==> src/rtl/mest_pro_pkg.sv <==
// Shared types and constants for the MEST Pro control/decode stage:
// opcode, sequencer state, ALU op and the decoded control bundle.
package mest_pro_pkg;

    localparam int OP_CODE_SIZE     = 4;
    localparam int FIELD_W          = 8;
    localparam int INSTRUCTION_SIZE = OP_CODE_SIZE + 3 * FIELD_W;

    localparam int OPC_LSB  = 24;
    localparam int DST_LSB  = 16;
    localparam int SRCA_LSB = 8;
    localparam int SRCB_LSB = 0;

    typedef enum logic [OP_CODE_SIZE-1:0] {
        OP_NOP  = 4'h0,
        OP_ADD  = 4'h1,
        OP_SUB  = 4'h2,
        OP_AND  = 4'h3,
        OP_OR   = 4'h4,
        OP_XOR  = 4'h5,
        OP_LDK  = 4'h6,
        OP_MOV  = 4'h7,
        OP_JMP  = 4'h8,
        OP_CALL = 4'h9,
        OP_RET  = 4'hA,
        OP_JZ   = 4'hB,
        OP_HALT = 4'hC
    } opcode_e;

    typedef enum logic [2:0] {
        ST_IDLE   = 3'd0,
        ST_FETCH  = 3'd1,
        ST_DECODE = 3'd2,
        ST_EXEC   = 3'd3,
        ST_DONE   = 3'd4
    } state_e;

    typedef enum logic [2:0] {
        ALU_PASS = 3'd0,
        ALU_ADD  = 3'd1,
        ALU_SUB  = 3'd2,
        ALU_AND  = 3'd3,
        ALU_OR   = 3'd4,
        ALU_XOR  = 3'd5
    } alu_op_e;

    typedef struct packed {
        alu_op_e alu_op;
        logic    imm_sel;
        logic    rf_we;
        logic    jump;
        logic    is_jz;
        logic    ret;
        logic    halt;
        logic    illegal;
    } ctrl_t;

    function automatic logic [FIELD_W-1:0] field_of(input logic [INSTRUCTION_SIZE-1:0] instr,
                                                   input int lsb);
        return instr[lsb +: FIELD_W];
    endfunction

endpackage

==> src/rtl/mest_pro_control_if.sv <==
// Signal bundle between the control stage, the fetch stage and the datapath.
// Handshake: no valid/ready; i_start is a level sampled only in IDLE, everything else is per-cycle.
interface mest_pro_control_if;
    import mest_pro_pkg::*;

    logic                        i_start;
    logic                        i_stop;
    logic [INSTRUCTION_SIZE-1:0] i_decode_reg;
    logic                        i_zero_flag;
    logic                        o_idle_state;
    logic                        o_fetch_state;
    logic                        o_exec_state;
    logic                        o_jump;
    logic                        o_return_pc;
    logic [FIELD_W-1:0]          o_const_K;
    logic [2:0]                  o_alu_op;
    logic                        o_imm_sel;
    logic                        o_rf_we;
    logic [FIELD_W-1:0]          o_rf_waddr;
    logic [FIELD_W-1:0]          o_rf_raddr_a;
    logic [FIELD_W-1:0]          o_rf_raddr_b;
    logic                        o_busy;
    logic                        o_done;
    logic                        o_illegal;
    state_e                      o_dbg_state;

    modport master (
        output i_start, i_stop, i_decode_reg, i_zero_flag,
        input  o_idle_state, o_fetch_state, o_exec_state, o_jump, o_return_pc,
               o_const_K, o_alu_op, o_imm_sel, o_rf_we, o_rf_waddr,
               o_rf_raddr_a, o_rf_raddr_b, o_busy, o_done, o_illegal, o_dbg_state
    );

    modport slave (
        input  i_start, i_stop, i_decode_reg, i_zero_flag,
        output o_idle_state, o_fetch_state, o_exec_state, o_jump, o_return_pc,
               o_const_K, o_alu_op, o_imm_sel, o_rf_we, o_rf_waddr,
               o_rf_raddr_a, o_rf_raddr_b, o_busy, o_done, o_illegal, o_dbg_state
    );

endinterface

==> src/rtl/mest_pro_decoder.sv <==
// Combinational opcode decoder: maps a registered opcode to the control bundle.
// Reserved opcodes decode as NOP with the illegal flag raised.
module mest_pro_decoder
    import mest_pro_pkg::*;
(
    input  opcode_e i_opcode,
    output ctrl_t   o_ctrl
);

    always_comb begin
        o_ctrl = '0;
        case (i_opcode)
            OP_NOP:  ;
            OP_ADD:  begin o_ctrl.alu_op = ALU_ADD; o_ctrl.rf_we = 1'b1; end
            OP_SUB:  begin o_ctrl.alu_op = ALU_SUB; o_ctrl.rf_we = 1'b1; end
            OP_AND:  begin o_ctrl.alu_op = ALU_AND; o_ctrl.rf_we = 1'b1; end
            OP_OR:   begin o_ctrl.alu_op = ALU_OR;  o_ctrl.rf_we = 1'b1; end
            OP_XOR:  begin o_ctrl.alu_op = ALU_XOR; o_ctrl.rf_we = 1'b1; end
            OP_LDK:  begin o_ctrl.imm_sel = 1'b1;   o_ctrl.rf_we = 1'b1; end
            OP_MOV:  o_ctrl.rf_we   = 1'b1;
            OP_JMP:  o_ctrl.jump    = 1'b1;
            OP_CALL: o_ctrl.jump    = 1'b1;
            OP_RET:  o_ctrl.ret     = 1'b1;
            OP_JZ:   o_ctrl.is_jz   = 1'b1;
            OP_HALT: o_ctrl.halt    = 1'b1;
            default: o_ctrl.illegal = 1'b1;
        endcase
    end

endmodule

==> src/rtl/mest_pro_control.sv <==
// MEST Pro control stage: IDLE/FETCH/DECODE/EXEC/DONE sequencer, decode registers,
// and EXEC-gated branch / register-write controls. One instruction in flight.
module mest_pro_control
    import mest_pro_pkg::*;
(
    input  logic               clk,
    input  logic               i_reset_n,
    mest_pro_control_if.slave  bus
);

    state_e             r_state;
    state_e             w_next_state;
    opcode_e            r_opcode;
    logic [FIELD_W-1:0] r_dst;
    logic [FIELD_W-1:0] r_srca;
    logic [FIELD_W-1:0] r_srcb;
    logic [FIELD_W-1:0] r_const_k;
    opcode_e            w_in_opcode;
    ctrl_t              w_ctrl;

    logic w_idle;
    logic w_fetch;
    logic w_exec;
    logic w_jump;
    logic w_ret;
    logic w_rf_we;
    logic w_illegal;
    logic w_done;

    assign w_in_opcode = opcode_e'(bus.i_decode_reg[OPC_LSB +: OP_CODE_SIZE]);

    mest_pro_decoder u_decoder (
        .i_opcode (r_opcode),
        .o_ctrl   (w_ctrl)
    );

    always_ff @(posedge clk or negedge i_reset_n) begin
        if (!i_reset_n) begin
            r_state <= ST_IDLE;
        end else begin
            r_state <= w_next_state;
        end
    end

    always_comb begin
        w_next_state = r_state;
        w_idle       = 1'b0;
        w_fetch      = 1'b0;
        w_exec       = 1'b0;
        w_done       = 1'b0;
        case (r_state)
            ST_IDLE: begin
                w_idle = 1'b1;
                if (bus.i_start && !bus.i_stop) w_next_state = ST_FETCH;
            end
            ST_FETCH: begin
                w_fetch      = 1'b1;
                w_next_state = ST_DECODE;
            end
            ST_DECODE: w_next_state = ST_EXEC;
            ST_EXEC: begin
                w_exec       = 1'b1;
                w_next_state = w_ctrl.halt ? ST_DONE : ST_FETCH;
            end
            ST_DONE: begin
                w_done       = 1'b1;
                w_next_state = ST_IDLE;
            end
            default: w_next_state = ST_IDLE;
        endcase
        // Abort wins over every sequencing decision once the program is running.
        if (r_state != ST_IDLE && bus.i_stop) w_next_state = ST_IDLE;

        w_jump    = w_exec & (w_ctrl.jump | (w_ctrl.is_jz & bus.i_zero_flag));
        w_ret     = w_exec & w_ctrl.ret;
        w_rf_we   = w_exec & w_ctrl.rf_we;
        w_illegal = w_exec & w_ctrl.illegal;
    end

    // Fetch latches the instruction at the end of FETCH, so it is stable throughout DECODE.
    always_ff @(posedge clk or negedge i_reset_n) begin
        if (!i_reset_n) begin
            r_opcode  <= OP_NOP;
            r_dst     <= '0;
            r_srca    <= '0;
            r_srcb    <= '0;
            r_const_k <= '0;
        end else if (r_state == ST_DECODE && !bus.i_stop) begin
            r_opcode <= w_in_opcode;
            r_dst    <= field_of(bus.i_decode_reg, DST_LSB);
            r_srca   <= field_of(bus.i_decode_reg, SRCA_LSB);
            r_srcb   <= field_of(bus.i_decode_reg, SRCB_LSB);
            if (w_in_opcode == OP_LDK) begin
                r_const_k <= field_of(bus.i_decode_reg, SRCB_LSB);
            end else if (w_in_opcode inside {OP_JMP, OP_CALL, OP_JZ}) begin
                r_const_k <= field_of(bus.i_decode_reg, DST_LSB);
            end
        end
    end

    assign bus.o_idle_state  = w_idle;
    assign bus.o_fetch_state = w_fetch;
    assign bus.o_exec_state  = w_exec;
    assign bus.o_jump        = w_jump;
    assign bus.o_return_pc   = w_ret;
    assign bus.o_const_K     = r_const_k;
    assign bus.o_alu_op      = w_ctrl.alu_op;
    assign bus.o_imm_sel     = w_ctrl.imm_sel;
    assign bus.o_rf_we       = w_rf_we;
    assign bus.o_rf_waddr    = r_dst;
    assign bus.o_rf_raddr_a  = r_srca;
    assign bus.o_rf_raddr_b  = r_srcb;
    assign bus.o_busy        = ~w_idle;
    assign bus.o_done        = w_done;
    assign bus.o_illegal     = w_illegal;
    assign bus.o_dbg_state   = r_state;

endmodule

==> src/flat_wrapper.sv <==
// flat-port wrapper written by rule: the top's interface ports become plain ports
module mest_pro_control_flat import mest_pro_pkg::*;
  (clk, i_reset_n, bus_i_start, bus_i_stop, bus_i_decode_reg, bus_i_zero_flag, bus_o_idle_state, bus_o_fetch_state, bus_o_exec_state, bus_o_jump, bus_o_return_pc, bus_o_const_K, bus_o_alu_op, bus_o_imm_sel, bus_o_rf_we, bus_o_rf_waddr, bus_o_rf_raddr_a, bus_o_rf_raddr_b, bus_o_busy, bus_o_done, bus_o_illegal, bus_o_dbg_state);
  mest_pro_control_if bus_i ();
  input  logic clk;
  input  logic i_reset_n;
  input wire logic [$bits(bus_i.i_start)-1:0] bus_i_start;
  input wire logic [$bits(bus_i.i_stop)-1:0] bus_i_stop;
  input wire logic [$bits(bus_i.i_decode_reg)-1:0] bus_i_decode_reg;
  input wire logic [$bits(bus_i.i_zero_flag)-1:0] bus_i_zero_flag;
  output wire logic [$bits(bus_i.o_idle_state)-1:0] bus_o_idle_state;
  output wire logic [$bits(bus_i.o_fetch_state)-1:0] bus_o_fetch_state;
  output wire logic [$bits(bus_i.o_exec_state)-1:0] bus_o_exec_state;
  output wire logic [$bits(bus_i.o_jump)-1:0] bus_o_jump;
  output wire logic [$bits(bus_i.o_return_pc)-1:0] bus_o_return_pc;
  output wire logic [$bits(bus_i.o_const_K)-1:0] bus_o_const_K;
  output wire logic [$bits(bus_i.o_alu_op)-1:0] bus_o_alu_op;
  output wire logic [$bits(bus_i.o_imm_sel)-1:0] bus_o_imm_sel;
  output wire logic [$bits(bus_i.o_rf_we)-1:0] bus_o_rf_we;
  output wire logic [$bits(bus_i.o_rf_waddr)-1:0] bus_o_rf_waddr;
  output wire logic [$bits(bus_i.o_rf_raddr_a)-1:0] bus_o_rf_raddr_a;
  output wire logic [$bits(bus_i.o_rf_raddr_b)-1:0] bus_o_rf_raddr_b;
  output wire logic [$bits(bus_i.o_busy)-1:0] bus_o_busy;
  output wire logic [$bits(bus_i.o_done)-1:0] bus_o_done;
  output wire logic [$bits(bus_i.o_illegal)-1:0] bus_o_illegal;
  output wire logic [$bits(bus_i.o_dbg_state)-1:0] bus_o_dbg_state;
  assign bus_i.i_start = bus_i_start;
  assign bus_i.i_stop = bus_i_stop;
  assign bus_i.i_decode_reg = bus_i_decode_reg;
  assign bus_i.i_zero_flag = bus_i_zero_flag;
  assign bus_o_idle_state = bus_i.o_idle_state;
  assign bus_o_fetch_state = bus_i.o_fetch_state;
  assign bus_o_exec_state = bus_i.o_exec_state;
  assign bus_o_jump = bus_i.o_jump;
  assign bus_o_return_pc = bus_i.o_return_pc;
  assign bus_o_const_K = bus_i.o_const_K;
  assign bus_o_alu_op = bus_i.o_alu_op;
  assign bus_o_imm_sel = bus_i.o_imm_sel;
  assign bus_o_rf_we = bus_i.o_rf_we;
  assign bus_o_rf_waddr = bus_i.o_rf_waddr;
  assign bus_o_rf_raddr_a = bus_i.o_rf_raddr_a;
  assign bus_o_rf_raddr_b = bus_i.o_rf_raddr_b;
  assign bus_o_busy = bus_i.o_busy;
  assign bus_o_done = bus_i.o_done;
  assign bus_o_illegal = bus_i.o_illegal;
  assign bus_o_dbg_state = bus_i.o_dbg_state;
  mest_pro_control u_core (.clk(clk), .i_reset_n(i_reset_n), .bus(bus_i));
endmodule
==> config.mk <==
export PLATFORM = asap7
export DESIGN_NAME = mest_pro_control_flat
export DESIGN_NICKNAME = d
export VERILOG_FILES = /design/src/rtl/mest_pro_pkg.sv /design/src/rtl/mest_pro_control_if.sv /design/src/rtl/mest_pro_decoder.sv /design/src/rtl/mest_pro_control.sv /design/src/flat_wrapper.sv
export SDC_FILE = /design/constraint.sdc
export NUM_CORES = 1
export LEC_CHECK = 0
export BUFFER_PORTS_ARGS = -buffer_cell BUFx2_ASAP7_75t_R
export CORE_MARGIN = 2.5
export CORE_UTILIZATION = 40
export CORNER = TC
export CTS_CLUSTER_SIZE = 20
export DETAILED_ROUTE_END_ITERATION = 8
export GPL_TIMING_DRIVEN = 0
export PLACE_DENSITY_LB_ADDON = 0.15
export SETUP_SLACK_MARGIN = 50.0
export SLEW_MARGIN = 20
export SYNTH_ARGS = -nofsm -noshare
export SYNTH_HDL_FRONTEND = slang
export SYNTH_HIERARCHICAL = 1
export SYNTH_MINIMUM_KEEP_SIZE = 0
export SYNTH_SLANG_ARGS = --single-unit
==> constraint.sdc <==
# times in ps, capacitances in fF
create_clock -name clk -period 250 [get_ports clk]
set_input_delay 12.5 -clock clk [delete_from_list [all_inputs] [get_ports clk]]
set_output_delay 12.5 -clock clk [all_outputs]
set_load 2 [all_outputs]
==> asap7_excerpts/config.mk <==
# From asap7/config.mk (excerpt)
# The design's config.mk overrides what is set with ?=.
export DONT_USE_CELLS          = *x1p*_ASAP7* *xp*_ASAP7*
export DONT_USE_CELLS          += SDF* ICG*
export IO_PLACER_H             ?= M4
export IO_PLACER_V             ?= M5
export PLACE_DENSITY ?= 0.60
export MIN_ROUTING_LAYER       ?= M2
export MIN_CLK_ROUTING_LAYER   ?= M4
export MAX_ROUTING_LAYER       ?= M7
==> asap7_excerpts/tech.lef <==
# From asap7/lef/asap7_tech_1x_201209.lef (excerpt)
LAYER M2
  TYPE ROUTING ;
  DIRECTION HORIZONTAL ;
  WIDTH 0.018 ;
  PITCH 0.045 0.036 ;
END M2
LAYER M3
  TYPE ROUTING ;
  DIRECTION VERTICAL ;
  PITCH 0.036 ;
  WIDTH 0.018 ;
END M3
LAYER M4
  TYPE ROUTING ;
  DIRECTION HORIZONTAL ;
  PITCH 0.048 ;
  WIDTH 0.024 ;
END M4
LAYER M5
  TYPE ROUTING ;
  DIRECTION VERTICAL ;
  PITCH 0.048 ;
  WIDTH 0.024 ;
END M5
LAYER M6
  TYPE ROUTING ;
  DIRECTION HORIZONTAL ;
  PITCH 0.064 ;
  WIDTH 0.032 ;
END M6
LAYER M7
  TYPE ROUTING ;
  DIRECTION VERTICAL ;
  PITCH 0.064 ;
  WIDTH 0.032 ;
  TYPE ROUTING ;
  DIRECTION VERTICAL ;
END M7
# From asap7/lef/asap7sc7p5t_28_R_1x_220121a.lef (excerpt)
SITE asap7sc7p5t
  CLASS CORE ;
  SIZE 0.054 BY 0.270 ;
END asap7sc7p5t
==> asap7_excerpts/setRC.tcl <==
# From asap7/setRC.tcl (excerpt)
# Resistance in kohm and capacitance in fF, per um of wire. Final timing uses extracted values instead.
set_layer_rc -layer M2 -resistance 4.62311E-02 -capacitance 1.84542E-01
set_layer_rc -layer M3 -resistance 3.63251E-02 -capacitance 1.53955E-01
set_layer_rc -layer M4 -resistance 2.03083E-02 -capacitance 1.89434E-01
set_layer_rc -layer M5 -resistance 1.93005E-02 -capacitance 1.71593E-01
set_layer_rc -layer M6 -resistance 1.18619E-02 -capacitance 1.76146E-01
set_layer_rc -layer M7 -resistance 1.25311E-02 -capacitance 1.47030E-01
set_wire_rc -signal -resistance 3.23151E-02 -capacitance 1.73323E-01
set_wire_rc -clock -resistance 5.13971E-02 -capacitance 1.44549E-01
==> asap7_excerpts/cells.lib <==
/* An excerpt, not the whole library; the values are those that the flow read. Cells: for some kinds
   of gate, the type with the most total area after synthesis (run 1). It also covers part of the
   worst setup path after synthesis (run 1). Delay tables are given for some arcs of that path.
   Where several tables fit an arc's edges, the slowest sets its delay; tables that set no delay on
   this path are left out. Units and nominal conditions, the same in each file, are given once.
   Other cells, attributes and tables are omitted. */
/* asap7/lib/NLDM/asap7sc7p5t_AO_RVT_TT_nldm_211120.lib.gz */
library (asap7sc7p5t_AO_RVT_TT_nldm_211120) {
  delay_model : table_lookup;
  capacitive_load_unit (1,ff);
  leakage_power_unit : "1pW";
  time_unit : "1ps";
  voltage_unit : "1V";
  nom_temperature : 25;
  nom_voltage : 0.7;
  operating_conditions (PVT_0P7V_25C) {
    process : 1;
    temperature : 25;
    voltage : 0.7;
  }
  cell (AO21x1_ASAP7_75t_R) {
    area : 0.08748;
    leakage_power () {
      value : 121.333;
    }
    pin (Y) {
      direction : output;
      function : "(A1 * A2) + (B)";
      max_capacitance : 46.08;
    }
    pin (A1) {
      direction : input;
      capacitance : 0.556025;
    }
    pin (A2) {
      direction : input;
      capacitance : 0.57002;
    }
    pin (B) {
      direction : input;
      capacitance : 0.570737;
    }
  }
}
/* asap7/lib/NLDM/asap7sc7p5t_OA_RVT_TT_nldm_211120.lib.gz */
library (asap7sc7p5t_OA_RVT_TT_nldm_211120) {
  lu_table_template (delay_template_7x7_x1) {
    variable_1 : input_net_transition;
    variable_2 : total_output_net_capacitance;
  }
  cell (OA21x2_ASAP7_75t_R) {
    area : 0.10206;
    pin (Y) {
      direction : output;
      function : "(A1 * B) + (A2 * B)";
      max_capacitance : 92.16;
      timing () {
        related_pin : "B";
        timing_sense : positive_unate;
        timing_type : combinational;
        when : "(A1 * !A2)";
        cell_rise (delay_template_7x7_x1) {
          index_1 ("5, 10, 20, 40, 80, 160, 320");
          index_2 ("1.44, 2.88, 5.76, 11.52, 23.04, 46.08, 92.16");
          values ( \
            "21.7928, 25.4705, 31.8497, 43.6419, 66.6094, 112.272, 203.448", \
            "22.9436, 26.6196, 33.0126, 44.8115, 67.7867, 113.45, 204.626", \
            "25.2324, 28.9025, 35.2839, 47.0827, 70.0692, 115.737, 206.917", \
            "29.2952, 33.0099, 39.4472, 51.2875, 74.2873, 119.955, 211.137", \
            "35.3927, 39.2085, 45.718, 57.6294, 80.7269, 126.425, 217.599", \
            "43.9124, 47.909, 54.5765, 66.5786, 89.7647, 135.739, 226.766", \
            "55.1543, 59.5648, 66.5564, 78.8002, 101.9, 147.681, 239.123" \
          );
        }
      }
    }
    pin (A1) {
      direction : input;
      capacitance : 0.554684;
    }
    pin (A2) {
      direction : input;
      capacitance : 0.584891;
    }
    pin (B) {
      direction : input;
      capacitance : 0.572654;
    }
  }
}
/* asap7/lib/NLDM/asap7sc7p5t_SEQ_RVT_TT_nldm_220123.lib */
library (asap7sc7p5t_SEQ_RVT_TT_nldm_220123) {
  cell (DFFASRHQNx1_ASAP7_75t_R) {
    area : 0.37908;
    leakage_power () {
      value : 288.555;
    }
    pin (QN) {
      direction : output;
      function : "IQN";
      max_capacitance : 46.08;
    }
    pin (CLK) {
      direction : input;
      capacitance : 0.462899;
    }
    pin (D) {
      direction : input;
      capacitance : 0.561679;
    }
    pin (RESETN) {
      direction : input;
      capacitance : 0.73979;
    }
    pin (SETN) {
      direction : input;
      capacitance : 1.07945;
    }
    ff (IQN,IQNN) {
      clear : "!SETN";
      clocked_on : "CLK";
      next_state : "!D";
      preset : "!RESETN";
    }
  }
}
/* asap7/lib/NLDM/asap7sc7p5t_SIMPLE_RVT_TT_nldm_211120.lib.gz */
library (asap7sc7p5t_SIMPLE_RVT_TT_nldm_211120) {
  lu_table_template (delay_template_7x7_x1) {
    variable_1 : input_net_transition;
    variable_2 : total_output_net_capacitance;
  }
  cell (NAND2x1_ASAP7_75t_R) {
    area : 0.08748;
    pin (Y) {
      direction : output;
      function : "(!A) + (!B)";
      max_capacitance : 46.08;
      timing () {
        related_pin : "B";
        timing_sense : negative_unate;
        timing_type : combinational;
        cell_rise (delay_template_7x7_x1) {
          index_1 ("5, 10, 20, 40, 80, 160, 320");
          index_2 ("0.72, 1.44, 2.88, 5.76, 11.52, 23.04, 46.08");
          values ( \
            "8.419, 11.4826, 17.3441, 28.825, 51.5979, 97.0323, 187.847", \
            "10.162, 13.1686, 19.0423, 30.5922, 53.3917, 98.8044, 189.635", \
            "13.3084, 16.7799, 22.6515, 34.1504, 57.0868, 102.469, 193.251", \
            "17.7759, 22.5123, 29.8862, 41.8162, 64.6018, 110.272, 200.694", \
            "24.1527, 30.6965, 40.686, 55.8825, 79.3889, 124.63, 215.237", \
            "33.4962, 42.2914, 56.0224, 77.1194, 108.249, 155.287, 246.146", \
            "47.5216, 58.9688, 78.0247, 106.629, 149.89, 212.137, 307.112" \
          );
        }
      }
    }
    pin (A) {
      direction : input;
      capacitance : 0.990183;
    }
    pin (B) {
      direction : input;
      capacitance : 0.990331;
    }
  }
  cell (NOR2x1_ASAP7_75t_R) {
    area : 0.08748;
    leakage_power () {
      value : 82.0628;
    }
    pin (Y) {
      direction : output;
      function : "(!A * !B)";
      max_capacitance : 46.08;
    }
    pin (A) {
      direction : input;
      capacitance : 1.00136;
    }
    pin (B) {
      direction : input;
      capacitance : 1.01718;
    }
  }
}
Use of the excerpt's cells after synthesis (run 1):

Cells by type
* DFFASRHQNx1: number 39, area 14.784 um^2
* AO21x1: number 37, area 3.237 um^2
* NOR2x1: number 30, area 2.624 um^2
* OA21x2: number 9, area 0.919 um^2
* NAND2x1: number 8, area 0.700 um^2
* types not in the excerpt (16): number 94, area 6.663 um^2
* total: number 217, area 28.927 um^2

Slew, load and delay along the worst setup path after synthesis (run 1):

No wires, ideal clock.

* path type: register -> register
* clock arrival at the launching flip-flop: 0.0 ps

Arcs
* DFFASRHQNx1: arc CLK->QN, edge in and out rise->fall, slew at the input 0.0 ps, load 5.92 fF, cell delay 79.5 ps
* INVx4: arc A->Y, edge in and out fall->rise, slew at the input 57.4 ps, load 3.65 fF, cell delay 18.8 ps
* AND4x2: arc C->Y, edge in and out rise->rise, slew at the input 21.7 ps, load 2.79 fF, cell delay 43.0 ps
* OAI21x1: arc B->Y, edge in and out rise->fall, slew at the input 23.5 ps, load 7.14 fF, cell delay 32.7 ps
* BUFx6f: arc A->Y, edge in and out fall->fall, slew at the input 49.7 ps, load 6.42 fF, cell delay 32.1 ps
* NAND2x1: arc B->Y, edge in and out fall->rise, slew at the input 13.5 ps, load 0.57 fF, cell delay 10.6 ps
* OA21x2: arc B->Y, edge in and out rise->rise, slew at the input 16.9 ps, load 0.56 fF, cell delay 22.3 ps

* arrival time: 239.1 ps
* data required time: 231.2 ps
* path slack: -7.9 ps

==> impl_metrics.sql, run 1 <==
INSERT INTO impl_metrics (metric_group, metric, value, unit) VALUES
('synth', 'yosysSeqAreaShare', '51.11', '%'),
('floorplanning', 'floorplan.die.width', '13.50', 'um'),
('detailed_routing', 'drt_drc_violations_left', '0', ''),
('synth', 'yosysWarnings', '34', ''),
('power_and_ir_drop', 'power_switching_share', '37.79', '%'),
('clock_tree', 'cts.path.max_buffers', '2', ''),
('detailed_routing', 'avgRoutedWirePerCell', '1.773', 'um'),
('sta', 'min_period_over_period', '102.6', '%'),
('worst_setup_path', 'worst_path_max_delay_cell', 'DFFASRHQNx1_ASAP7_75t_R', ''),
('floorplanning', 'top_level_ports', '81', ''),
('detailed_routing', 'routed_via_count', '2638', ''),
('worst_setup_path', 'timing.critical_path.from', 'u_core/r_opcode[2]', ''),
('synth', 'synthDominantAreaCellType', 'DFFASRHQNx1_ASAP7_75t_R', ''),
('floorplanning', 'floorplan.die.height', '13.50', 'um'),
('floorplanning', 'design.core.area', '68.23', 'sq um'),
('synth', 'synthDistinctLibCells', '21', ''),
('power_and_ir_drop', 'power.density_cell_area', '21990', 'mW/mm^2'),
('global_route', 'grt_pass1_vias', '2584', ''),
('min_path', 'timing.hold.worst.start', 'bus_i_start', ''),
('clock_tree', 'clock_latency', '55', 'ps'),
('power_and_ir_drop', 'peakVddDrop', '0.005283', 'V'),
('placement', 'dp_slack', '-22.84', 'ps'),
('clock_tree', 'cts.reportedPaths.clkPinSlew', '38', 'ps'),
('sta', 'final.hold.worst_slack', '3.371', 'ps'),
('finish', 'num_antenna_cells', '0', ''),
('synth', 'synth_ff_type', 'DFFASRHQNx1_ASAP7_75t_R', ''),
('placement', 'placedCellCount', '395', ''),
('floorplanning', 'count_of_standard_cell_rows', '30', ''),
('synth', 'syn_area_per_cell', '0.1333', 'sq um'),
('worst_setup_path', 'path_max_fanout', '6', ''),
('sta', 'setup_violations', '2', ''),
('power_and_ir_drop', 'pwr-share-clk', '9.4', '%'),
('worst_setup_path', 'max_stage_delay', '70', 'ps'),
('clock_tree', 'cts-htree-levels', '2', ''),
('finish', 'layout-area-overhead-vs-synth', '75.55', '%'),
('power_and_ir_drop', 'p_int', '0.6947', 'mW'),
('detailed_routing', 'detail_route.first_pass.iterations', '2', ''),
('run_status', 'failed_checks', 'setup timing', ''),
('detailed_routing', 'wl_m2', '292', 'um'),
('sta', 'maxSlewHeadroom', '46.11', '%'),
('finish', 'register_area', '14.78', 'sq um'),
('floorplanning', 'die-area', '182.3', 'sq um'),
('global_route', 'global_route_wire_length_before_repair', '1342', 'um'),
('synth', 'yosysMostFrequentCell', 'INVx1_ASAP7_75t_R', ''),
('job', 'max_cap_viol_count', '0', ''),
('sta', 'max_freq', '3.898', 'GHz'),
('global_route', 'grt_use_total', '5.807', '%'),
('sta', 'worst_slack', '-6.547', 'ps'),
('power_and_ir_drop', 'comb_power_share', '54.5', '%'),
('placement', 'detailed_place_hpwl', '608.5', 'um'),
('sta', 'slew_viol_final', '0', ''),
('power_and_ir_drop', 'post-layout-total-power', '1.117', 'mW'),
('worst_setup_path', 'worstPathArrival', '244', 'ps'),
('placement', 'io_buffer_count', '80', ''),
('finish', 'fin_cells', '494', ''),
('power_and_ir_drop', 'power_switching', '0.4220', 'mW'),
('detailed_routing', 'detail_route.iter0.violations', '59', ''),
('floorplanning', 'floorplan.initialDensity', '42.39', '%'),
('run_status', 'run_status', 'complete, but fails checks', ''),
('clock_tree', 'clockRootBuffer', 'BUFx2_ASAP7_75t_R', ''),
('finish', 'area_of_the_multi_input_gates', '12.92', 'sq um'),
('power_and_ir_drop', 'power.share.sequential', '36.1', '%'),
('synth', 'synth.top_cell.area_share', '51.11', '%'),
('worst_setup_path', 'critical_path_start_type', 'flop', ''),
('detailed_routing', 'wl_m3', '422', 'um'),
('power_and_ir_drop', 'static-leakage-power', '45.68', 'nW'),
('global_route', 'grt_overflow_total', '0', ''),
('worst_setup_path', 'r2r_start', 'u_core/bus.o_dbg_state[1]', ''),
('detailed_routing', 'top_signal_layer_used', 'M5', ''),
('synth', 'synth_top_cells_by_count', 'INVx1_ASAP7_75t_R (46), DFFASRHQNx1_ASAP7_75t_R (39), AO21x1_ASAP7_75t_R (37)', ''),
('sta', 'max_slew.worst_pin.slew', '172.5', 'ps');
power by group through the flow:
| stage | sequential, mW | combinational [mW] | clock, mW |
|---|---|---|---|
| after floorplan | 0.376 | 0.315 | 0 |
| after CTS | 0.400 | 0.594 | 0.106 |
| after global routing | 0.410 | 0.642 | 0.110 |
| after global placement | 0.383 | 0.458 | 0 |
| final | 0.403 | 0.609 | 0.105 |
| after detailed placement | 0.383 | 0.463 | 0 |
sequential cells by signal, indices dropped and copies added (netlist names):
signal and count:
u_core/bus.o_rf_raddr_a 8, u_core/bus.o_const_K 8, u_core/bus.o_rf_waddr 8, u_core/bus.o_dbg_state 3
u_core/bus.o_rf_raddr_b 8, u_core/r_opcode 4
cell type report:
cell class / count / area share [%]
tie: 39 / 3.359
buffer: 9 / 3.359
tap: 60 / 3.445
inverter: 49 / 4.622
multi-input combinational: 119 / 25.44
clock inverter: 2 / 0.3732
timing repair buffer: 171 / 29.23
sequential: 39 / 29.11
clock buffer: 6 / 1.062
cells in the final DEF, fill, tap and decap left out, types with 9 or more instances in the layout:
cell,instances
BUFx12f_ASAP7_75t_R,11
OA21x2_ASAP7_75t_R,9
BUFx6f_ASAP7_75t_R,13
AND2x2_ASAP7_75t_R,12
BUFx3_ASAP7_75t_R,27
AND3x1_ASAP7_75t_R,10
DFFASRHQNx1_ASAP7_75t_R,39
INVx1_ASAP7_75t_R,40
AO21x1_ASAP7_75t_R,37
BUFx2_ASAP7_75t_R,134
NOR2x2_ASAP7_75t_R,27
TIEHIx1_ASAP7_75t_R,39
routing by layer:
layer	GRT usage, %	up-vias
M1	-	1062
M2	11.04	1383
M3	11.79	151
M4	3.696	42
M5	1.805	0
M6	0	0
M7	0	-
critical path, delay by kind of cell, from the launching register on:
family / cells / cell delay [ps]
AOI/OAI and AO/OA: 1 / 18
buffers and inverters: 3 / 45
DFF: 1 / 70
and+or+nand+nor: 2 / 56
timing repair:
| item | 4_1_cts | 5_1_grt |
|---|---|---|
| setup endpoints to repair | 54 | 53 |
| hold buffers | 59 | 2 |
| cloned | 5 | 0 |
| hold endpoints to repair | 78 | 2 |
| pin swaps | 16 | 6 |
| gates resized for setup | 88 | 10 |
| setup buffers | 20 | 5 |
path summary, 6_finish.rpt:
| check | cells past startpoint | to |
|---|---|---|
| setup / recovery | 6 | bus_o_jump |
| hold / removal | 3 | u_core/bus.o_dbg_state[0] |
| setup reg to reg | 6 | u_core/bus.o_const_K[4] |
| hold reg to reg | 2 | u_core/bus.o_const_K[3] |
| max in group asynchronous | 3 | u_core/bus.o_const_K[5] |
| min in group asynchronous | 3 | u_core/bus.o_dbg_state[2] |
kinds of logic (layout without fill, tap and decap cells):
kind of cell              after synthesis  in the layout  share of synthesized area, %
AOI/OAI and AO/OA                      52             52                         16.78
xor gates and xnor gates                1              1                        0.5544
buffers and inverters                  58            237                         10.94
and+or+nand+nor                        66             66                         20.46
DFF                                    39             39                         51.11
other                                   1             39                        0.1512
stage by stage:
stage | setup TNS, ps | cell area (sq um)
global route | -49.70 | 50.78
floorplan | -15.76 | 30.62
detailed placement | -155.9 | 38.20
finish | -9.440 | 50.78
CTS | -12.11 | 49.81
global placement | -91.43 | 38.20
Note: power is estimated with default switching activity, not from simulation.
==> run 2, diff against run 1 <==
--- a/config.mk
+++ b/config.mk
@@ -5,6 +5,7 @@
 export SDC_FILE = /design/constraint.sdc
 export NUM_CORES = 1
 export LEC_CHECK = 0
+export ABC_AREA = 1
 export BUFFER_PORTS_ARGS = -buffer_cell BUFx2_ASAP7_75t_R
 export CORE_MARGIN = 2.5
 export CORE_UTILIZATION = 40
==> constraint.sdc (replaced) <==
# times in ps, capacitances in fF
create_clock -name clk -period 250 [get_ports clk]
set_input_delay 25 -clock clk [delete_from_list [all_inputs] [get_ports clk]]
set_output_delay 25 -clock clk [all_outputs]
set_load 2 [all_outputs]
==> run 2 against run 1 <==
The run still ends with setup timing unresolved. Via count grew 5.2%. Combinational power grew 28%. Sequential share of layout area shrank 2.3 points. Count of clock-buffer cells in the layout grew 2. Die area grew 9.3%. Synthesized cell count grew 15%. Critical path type unchanged.
==> impl_metrics.sql, run 2 <==
INSERT INTO impl_metrics (metric_group, metric, value, unit) VALUES
('run_status', 'run_status', 'complete, but fails checks', ''),
('run_status', 'failed_checks', 'setup timing', ''),
('synth', 'yosysWarnings', '34', ''),
('worst_setup_path', 'worst_setup_path_end_kind', 'output port', ''),
('min_path', 'hold_end', 'u_core/bus.o_rf_waddr[5]', ''),
('finish', 'mostFrequentLayoutCell', 'BUFx2_ASAP7_75t_R', ''),
('detailed_routing', 'detail_route.first_pass.iterations', '2', ''),
('global_route', 'grt_use_total', '5.328', '%'),
('worst_setup_path', 'path_cells', 'INVx1 -> BUFx6f -> NAND2x2 -> NOR2x1 -> AND2x2 -> OA21x2 -> BUFx6f', ''),
('sta', 'max_slew.worst_pin.slew', '178.6', 'ps'),
('worst_setup_path', 'critical_path_start_type', 'flop', ''),
('power_and_ir_drop', 'peakVddDrop', '0.007373', 'V'),
('synth', 'synthDistinctLibCells', '27', ''),
('synth', 'synth_top_cells_by_area', 'DFFASRHQNx1_ASAP7_75t_R (44%), NOR2x1_ASAP7_75t_R (14%), AO21x1_ASAP7_75t_R (7.4%)', ''),
('clock_tree', 'tritoncts', 'done', ''),
('synth', 'synthDominantAreaCellType', 'DFFASRHQNx1_ASAP7_75t_R', ''),
('worst_setup_path', 'r2r-end', 'u_core/bus.o_rf_waddr[1]', ''),
('job', 'max_cap_viol_count', '0', ''),
('sta', 'maxSlewHeadroom', '44.19', '%'),
('floorplanning', 'floorplan.die.width', '14.11', 'um'),
('floorplanning', 'floorplan.die.height', '14.11', 'um'),
('floorplanning', 'floorplan.initialDensity', '41.11', '%'),
('placement', 'io_buffer_count', '80', ''),
('sta', 'worst_slack', '-20.63', 'ps'),
('clock_tree', 'cts.path.max_buffers', '2', ''),
('clock_tree', 'clockRootBuffer', 'BUFx2_ASAP7_75t_R', ''),
('global_route', 'grt_overflow_total', '0', ''),
('detailed_routing', 'detail_route.iter0.violations', '29', ''),
('clock_tree', 'clock_latency', '53', 'ps'),
('detailed_routing', 'routed_via_count', '2776', ''),
('sta', 'setup_violations', '8', ''),
('floorplanning', 'design.core.area', '80.83', 'sq um'),
('global_route', 'grt_start_max_net_pins', '40', ''),
('synth', 'synth_ff_type', 'DFFASRHQNx1_ASAP7_75t_R', ''),
('power_and_ir_drop', 'static-leakage-power', '45.82', 'nW'),
('synth', 'syn_area', '33.23', 'sq um'),
('detailed_routing', 'detail_route.vias_per_cell', '5.258', ''),
('worst_setup_path', 'r2r_start', 'u_core/bus.o_dbg_state[0]', ''),
('finish', 'fin_cells', '528', ''),
('sta', 'finalHoldViolations', '0', ''),
('worst_setup_path', 'worst-path-buf-inv', '3', ''),
('finish', 'postLayoutCellArea', '55.16', 'sq um'),
('sta', 'max_freq', '3.695', 'GHz'),
('synth', 'cell_count_after_synthesis', '250', ''),
('min_path', 'worstHoldPathCells', '3', ''),
('placement', 'routabilityCongestion', '0.5370', ''),
('finish', 'filler_cell_count', '427', ''),
('finish', 'most-common-layout-cells', 'BUFx2_ASAP7_75t_R (100), BUFx3_ASAP7_75t_R (54), INVx1_ASAP7_75t_R (39), DFFASRHQNx1_ASAP7_75t_R (39), TIEHIx1_ASAP7_75t_R (39)', ''),
('worst_setup_path', 'timing.critical_path.max_delay_family', 'flip-flops', ''),
('detailed_routing', 'detail-route-antenna-nets', '0', ''),
('worst_setup_path', 'path_max_fanout', '4', ''),
('min_path', 'timing.hold.worst.start', 'bus_i_decode_reg[21]', ''),
('detailed_routing', 'detail_route.wirelength', '902', 'um'),
('floorplanning', 'die-area', '199.2', 'sq um'),
('clock_tree', 'cts_num_sinks', '39', ''),
('worst_setup_path', 'worstPathArrival', '246', 'ps'),
('global_route', 'grt_pass1_vias', '2656', ''),
('detailed_routing', 'drt_drc_violations_left', '0', ''),
('worst_setup_path', 'rr_worst_depth', '8', ''),
('power_and_ir_drop', 'power.density_cell_area', '22930', 'mW/mm^2'),
('synth', 'yosysSeqAreaShare', '44.49', '%'),
('worst_setup_path', 'rrSetupSlack', '4', 'ps'),
('synth', 'yosysMostFrequentCell', 'NOR2x1_ASAP7_75t_R', ''),
('synth', 'synth_top_cells_by_count', 'NOR2x1_ASAP7_75t_R (55), INVx1_ASAP7_75t_R (44), DFFASRHQNx1_ASAP7_75t_R (39)', ''),
('global_route', 'global_route_wire_length_before_repair', '1358', 'um'),
('placement', 'post_dp_cell_area', '42.79', 'sq um'),
('floorplanning', 'top_level_ports', '81', ''),
('synth', 'syn_area_per_cell', '0.1329', 'sq um'),
('synth', 'synth.top_cell.area_share', '44.49', '%'),
('sta', 'finalClockSkew', '4.557', 'ps'),
('sta', 'slew_viol_final', '0', ''),
('worst_setup_path', 'worst_path_max_delay_cell', 'DFFASRHQNx1_ASAP7_75t_R', ''),
('synth', 'synth-seq-cells', '39', ''),
('worst_setup_path', 'crit_required', '225', 'ps'),
('sta', 'period_minus_slack', '270.6', 'ps'),
('placement', 'placedCellCount', '434', ''),
('clock_tree', 'cts-htree-levels', '2', ''),
('sta', 'fin_setup_tns', '-78.90', 'ps'),
('clock_tree', 'cts-buffers-inserted', '5', ''),
('min_path', 'holdCritPathClass', 'input port to flop', ''),
('sta', 'min_period_over_period', '108.3', '%'),
('worst_setup_path', 'max_stage_delay', '67', 'ps'),
('finish', 'ratio_of_cells_with_drive_above_1_in_the_final_layout', '51.08', '%'),
('finish', 'layout.nets', '494', ''),
('worst_setup_path', 'timing_worst_setup_path_type', 'flop to output port', ''),
('sta', 'setup_repair_after_global_routing_missed_its_margin', 'yes', ''),
('detailed_routing', 'avgRoutedWirePerCell', '1.708', 'um'),
('floorplanning', 'count_of_standard_cell_rows', '33', ''),
('synth', 'postSynth.asyncResetShare', '100.0', '%'),
('placement', 'detailed_place_hpwl', '647.8', 'um'),
('finish', 'layout-area-overhead-vs-synth', '65.99', '%'),
('clock_tree', 'cts.reportedPaths.clkPinSlew', '36', 'ps'),
('finish', 'num_antenna_cells', '0', ''),
('finish', 'finalCoreUtilization', '68.24', '%'),
('worst_setup_path', 'cpMostUsedCell', 'BUFx6f_ASAP7_75t_R', '');
## run 2: worst max path at each step
stage	startpoint	to	cells after the start
after global placement	u_core/bus.o_dbg_state[2]	u_core/bus.o_const_K[1]	6
after detailed placement	u_core/bus.o_dbg_state[2]	u_core/bus.o_const_K[1]	6
final	u_core/r_opcode[3]	bus_o_jump	7
after CTS	u_core/r_opcode[2]	bus_o_jump	7
after floorplan	u_core/bus.o_dbg_state[0]	u_core/bus.o_const_K[0]	6
after global routing	u_core/r_opcode[3]	bus_o_jump	7
## run 2: power breakdown
part,leakage (nW),switching [mW],internal (mW)
combinational,38.2,0.361,0.415
sequential,6.73,0.0702,0.307
clock,0.887,0.0599,0.0510
## run 2: kinds of logic (layout without fill, tap and decap cells)
kind of cell           count (synthesis)  after routing  synth area share (%)
AO/OA/AOI/OAI                         50             50                 15.31
buffers and inverters                 59            233                 9.609
flip-flops                            39             39                 44.49
other                                  1             39                0.1316
AND/OR/NAND/NOR                      101            101                 30.45
## run 2: layout make-up
cell class	instances	area, sq um	share of cell area [%]
Multi-Input combinational cell	151	17.19	31.17
Clock buffer	8	0.7873	1.427
Buffer	9	1.662	3.013
Inverter	50	2.435	4.414
Timing Repair Buffer	166	14.67	26.59
Sequential cell	39	14.78	26.80
Tap cell	66	1.925	3.489
Tie cell	39	1.706	3.093
## run 2: per-stage QoR
stage / setup WS [ps] / power [mW] / hold WS, ps
final: -20.63 / 1.265 / 5.202
after CTS: -17.24 / 1.190 / 0.5457
after floorplan: 16.56 / 0.7551 / 3.837
after detailed placement: -7.014 / 0.9192 / 49.79
after global placement: -5.367 / 0.9153 / 49.61
after global routing: -30.41 / 1.319 / 0.8391
## run 2: worst reg2reg max path, delay by kind of cell (launching register included)
kind	cells	stage delay [ps]
and+or+nand+nor	3	54
AOI/OAI and AO/OA	1	16
buffers and inverters	4	93
DFF	1	68
## run 2: layer usage
metal,vias to the layer above,wire (um),track usage (%)
M7,-,0,0
M6,0,0,0
M5,0,61,2.208
M4,48,87,3.070
M3,122,429,10.41
M2,1463,323,10.45
M1,1143,-,-
## run 2: what timing repair did
item | in CTS | in global routing
hold buffers | 28 | 9
setup endpoints to repair | 54 | 59
setup buffers | 32 | 12
endpoints found under the hold margin | 28 | 9
gates cloned | 3 | 2
pin swaps | 18 | 9
resized for setup | 69 | 39
==> run 3, diff against run 2 <==
==> constraint.sdc (replaced) <==
# times in ps, capacitances in fF
create_clock -name clk -period 285 [get_ports clk]
set_input_delay 28.5 -clock clk [delete_from_list [all_inputs] [get_ports clk]]
set_output_delay 28.5 -clock clk [all_outputs]
set_load 2 [all_outputs]
==> run 3 against run 2 <==
The run ends with hold timing unresolved. Die area unchanged. Routed wire length fell by 4.7%. Combinational power fell by 19%. Via count fell by 3.4%. Flip-flop and latch count did not move. Sequential share of layout area is 1.2 points higher. Global-route usage hardly changed. Core utilization down 2.9 points. Highest routed layer unchanged.
==> impl_metrics.sql, run 3 (synthesis results as in run 2) <==
INSERT INTO impl_metrics (metric_group, metric, value, unit) VALUES
('job', 'max_cap_viol_count', '0', ''),
('sta', 'min_period_over_period', '95.60', '%'),
('sta', 'setup_violations', '0', ''),
('worst_setup_path', 'worstPathArrival', '244', 'ps'),
('sta', 'setup_repair_after_global_routing_missed_its_margin', 'yes', ''),
('floorplanning', 'count_of_standard_cell_rows', '33', ''),
('worst_setup_path', 'crit_required', '257', 'ps'),
('finish', 'layout.nets', '477', ''),
('worst_setup_path', 'critical_path_start_type', 'flop', ''),
('floorplanning', 'floorplan.initialDensity', '41.11', '%'),
('clock_tree', 'cts.reportedPaths.clkPinSlew', '37', 'ps'),
('min_path', 'holdCritPathClass', 'input port to asynchronous set/reset pin', ''),
('worst_setup_path', 'timing_worst_setup_path_type', 'flop to output port', ''),
('worst_setup_path', 'r2r-end', 'u_core/bus.o_rf_raddr_b[6]', ''),
('sta', 'max_freq', '3.670', 'GHz'),
('worst_setup_path', 'rr_worst_depth', '8', ''),
('sta', 'maxSlewHeadroom', '45.97', '%'),
('floorplanning', 'design.core.area', '80.83', 'sq um'),
('finish', 'most-common-layout-cells', 'BUFx2_ASAP7_75t_R (104), INVx1_ASAP7_75t_R (40), DFFASRHQNx1_ASAP7_75t_R (39), TIEHIx1_ASAP7_75t_R (39), NOR2x1_ASAP7_75t_R (34)', ''),
('floorplanning', 'floorplan.die.height', '14.11', 'um'),
('global_route', 'grt_overflow_total', '0', ''),
('run_status', 'run_status', 'complete, but fails checks', ''),
('detailed_routing', 'avgRoutedWirePerCell', '1.683', 'um'),
('global_route', 'grt_use_total', '5.359', '%'),
('worst_setup_path', 'worst_setup_path_end_kind', 'output port', ''),
('clock_tree', 'cts-htree-levels', '2', ''),
('placement', 'placedCellCount', '434', ''),
('finish', 'fin_cells', '511', ''),
('sta', 'finalHoldViolations', '1', ''),
('clock_tree', 'cts.path.max_buffers', '2', ''),
('power_and_ir_drop', 'power_switching', '0.4152', 'mW'),
('clock_tree', 'cts_num_sinks', '39', ''),
('sta', 'final.hold.worst_slack', '-0.3228', 'ps'),
('power_and_ir_drop', 'power.share.sequential', '31.4', '%'),
('run_status', 'failed_checks', 'hold timing', ''),
('clock_tree', 'clockRootBuffer', 'BUFx2_ASAP7_75t_R', ''),
('power_and_ir_drop', 'peakVddDrop', '0.005745', 'V'),
('power_and_ir_drop', 'static-leakage-power', '42.56', 'nW'),
('power_and_ir_drop', 'p_int', '0.6443', 'mW'),
('detailed_routing', 'detail_route.wirelength', '860', 'um'),
('placement', 'routabilityCongestion', '0.5390', ''),
('clock_tree', 'cts-buffers-inserted', '5', ''),
('detailed_routing', 'drt_drc_violations_left', '0', ''),
('clock_tree', 'clock_latency', '54', 'ps'),
('finish', 'mostFrequentLayoutCell', 'BUFx2_ASAP7_75t_R', ''),
('sta', 'max_slew.worst_pin.slew', '172.9', 'ps'),
('placement', 'io_buffer_count', '80', ''),
('global_route', 'global_route_wire_length_before_repair', '1366', 'um'),
('floorplanning', 'die-area', '199.2', 'sq um'),
('finish', 'layout-area-overhead-vs-synth', '58.88', '%'),
('detailed_routing', 'detail_route.iter0.violations', '52', ''),
('worst_setup_path', 'r2r_start', 'u_core/bus.o_dbg_state[0]', ''),
('finish', 'filler_cell_count', '457', ''),
('worst_setup_path', 'path_max_fanout', '5', ''),
('sta', 'slew_viol_final', '0', ''),
('placement', 'detailed_place_hpwl', '650.9', 'um'),
('floorplanning', 'top_level_ports', '81', ''),
('finish', 'num_antenna_cells', '0', ''),
('global_route', 'grt_pass1_vias', '2662', ''),
('power_and_ir_drop', 'pwr-share-clk', '9.5', '%'),
('detailed_routing', 'detail_route.first_pass.iterations', '4', ''),
('global_route', 'grt_start_max_net_pins', '40', ''),
('power_and_ir_drop', 'comb_power_share', '59.1', '%'),
('worst_setup_path', 'rrSetupSlack', '24', 'ps'),
('power_and_ir_drop', 'power_switching_share', '39.19', '%'),
('detailed_routing', 'routed_via_count', '2682', ''),
('power_and_ir_drop', 'post-layout-total-power', '1.060', 'mW'),
('floorplanning', 'floorplan.die.width', '14.11', 'um'),
('power_and_ir_drop', 'power.density_cell_area', '20070', 'mW/mm^2'),
('finish', 'ratio_of_cells_with_drive_above_1_in_the_final_layout', '47.64', '%'),
('sta', 'period_minus_slack', '272.4', 'ps'),
('clock_tree', 'tritoncts', 'done', ''),
('detailed_routing', 'detail-route-antenna-nets', '0', ''),
('sta', 'finalClockSkew', '5.732', 'ps'),
('detailed_routing', 'detail_route.vias_per_cell', '5.249', '');
## run 3: cell count changes in the layout (fill, tap and decap cells not counted), sizes merged
cell  previous run  this run
BUF            183       165
INV             50        51
## run 3: worst max-delay path by stage
| stage | startpoint | end | slack (ps) | cells after the start |
|---|---|---|---|---|
| 6_report | u_core/r_opcode[3] | bus_o_return_pc | 13 | 7 |
| 2_1_floorplan | u_core/bus.o_dbg_state[0] | u_core/bus.o_const_K[0] | 52 | 6 |
| 3_5_place_dp | u_core/bus.o_dbg_state[0] | u_core/bus.o_const_K[1] | 30 | 6 |
| 4_1_cts | u_core/r_opcode[2] | bus_o_jump | 11 | 7 |
| 5_1_grt | u_core/r_opcode[2] | bus_o_jump | -2 | 7 |
| 3_3_place_gp | u_core/bus.o_dbg_state[0] | u_core/bus.o_const_K[2] | 31 | 6 |
## run 3: metal layers
metal  vias to the layer above  wire [um]  global-route usage, %
M1                        1110          -                      -
M2                        1394        285                  10.15
M3                         126        423                  10.94
M4                          52         92                  2.970
M5                           0         59                  2.126
M6                           0          0                      0
M7                           -          0                      0
## run 3: critical path: stages (launching register included)
cell	delay, ps
DFFASRHQNx1_ASAP7_75t_R	68
INVx1_ASAP7_75t_R	16
BUFx6f_ASAP7_75t_R	22
NAND2x2_ASAP7_75t_R	11
BUFx3_ASAP7_75t_R	19
NOR2x1_ASAP7_75t_R	9
AND3x1_ASAP7_75t_R	24
BUFx3_ASAP7_75t_R	19
## run 3: what timing repair did
| item | in CTS | in global routing |
|---|---|---|
| pin swaps | 7 | 9 |
| hold endpoints to repair | 29 | 2 |
| hold buffers | 29 | 2 |
| setup endpoints to repair | 50 | 49 |
| cloned | 3 | 0 |
| resized for setup | 50 | 37 |
| setup buffers | 26 | 9 |
## run 3: area by class of cell
cell class	instances	area [sq um]	area share, %
Clock buffer	7	0.7436	1.408
Timing Repair Buffer	149	13.05	24.72
Multi-Input combinational cell	151	16.65	31.54
Sequential cell	39	14.78	28.00
Clock inverter	1	0.07290	0.1381
Inverter	50	2.406	4.557
Tie cell	39	1.706	3.231
Tap cell	66	1.925	3.645
Buffer	9	1.458	2.762
## run 3: power by group through the flow
| stage | Clock (mW) | Combinational [mW] | Sequential [mW] |
|---|---|---|---|
| floorplan | 0 | 0.338 | 0.322 |
| finish | 0.101 | 0.626 | 0.333 |
| global route | 0.107 | 0.664 | 0.338 |
| global placement | 0 | 0.473 | 0.327 |
| CTS | 0.102 | 0.579 | 0.319 |
| detailed placement | 0 | 0.477 | 0.327 |
## run 3: per-stage QoR
stage / instance area, sq um / TNS (ps) / setup slack [ps] / util [%]
floorplan: 34.95 / 0 / 51.56 / -
global placement: 42.70 / 0 / 30.89 / 52.83
detailed placement: 42.70 / 0 / 29.59 / 52.83
CTS: 49.78 / 0 / 11.37 / 61.58
global route: 52.79 / -2.708 / -1.998 / 65.31
finish: 52.79 / 0 / 12.55 / 65.31
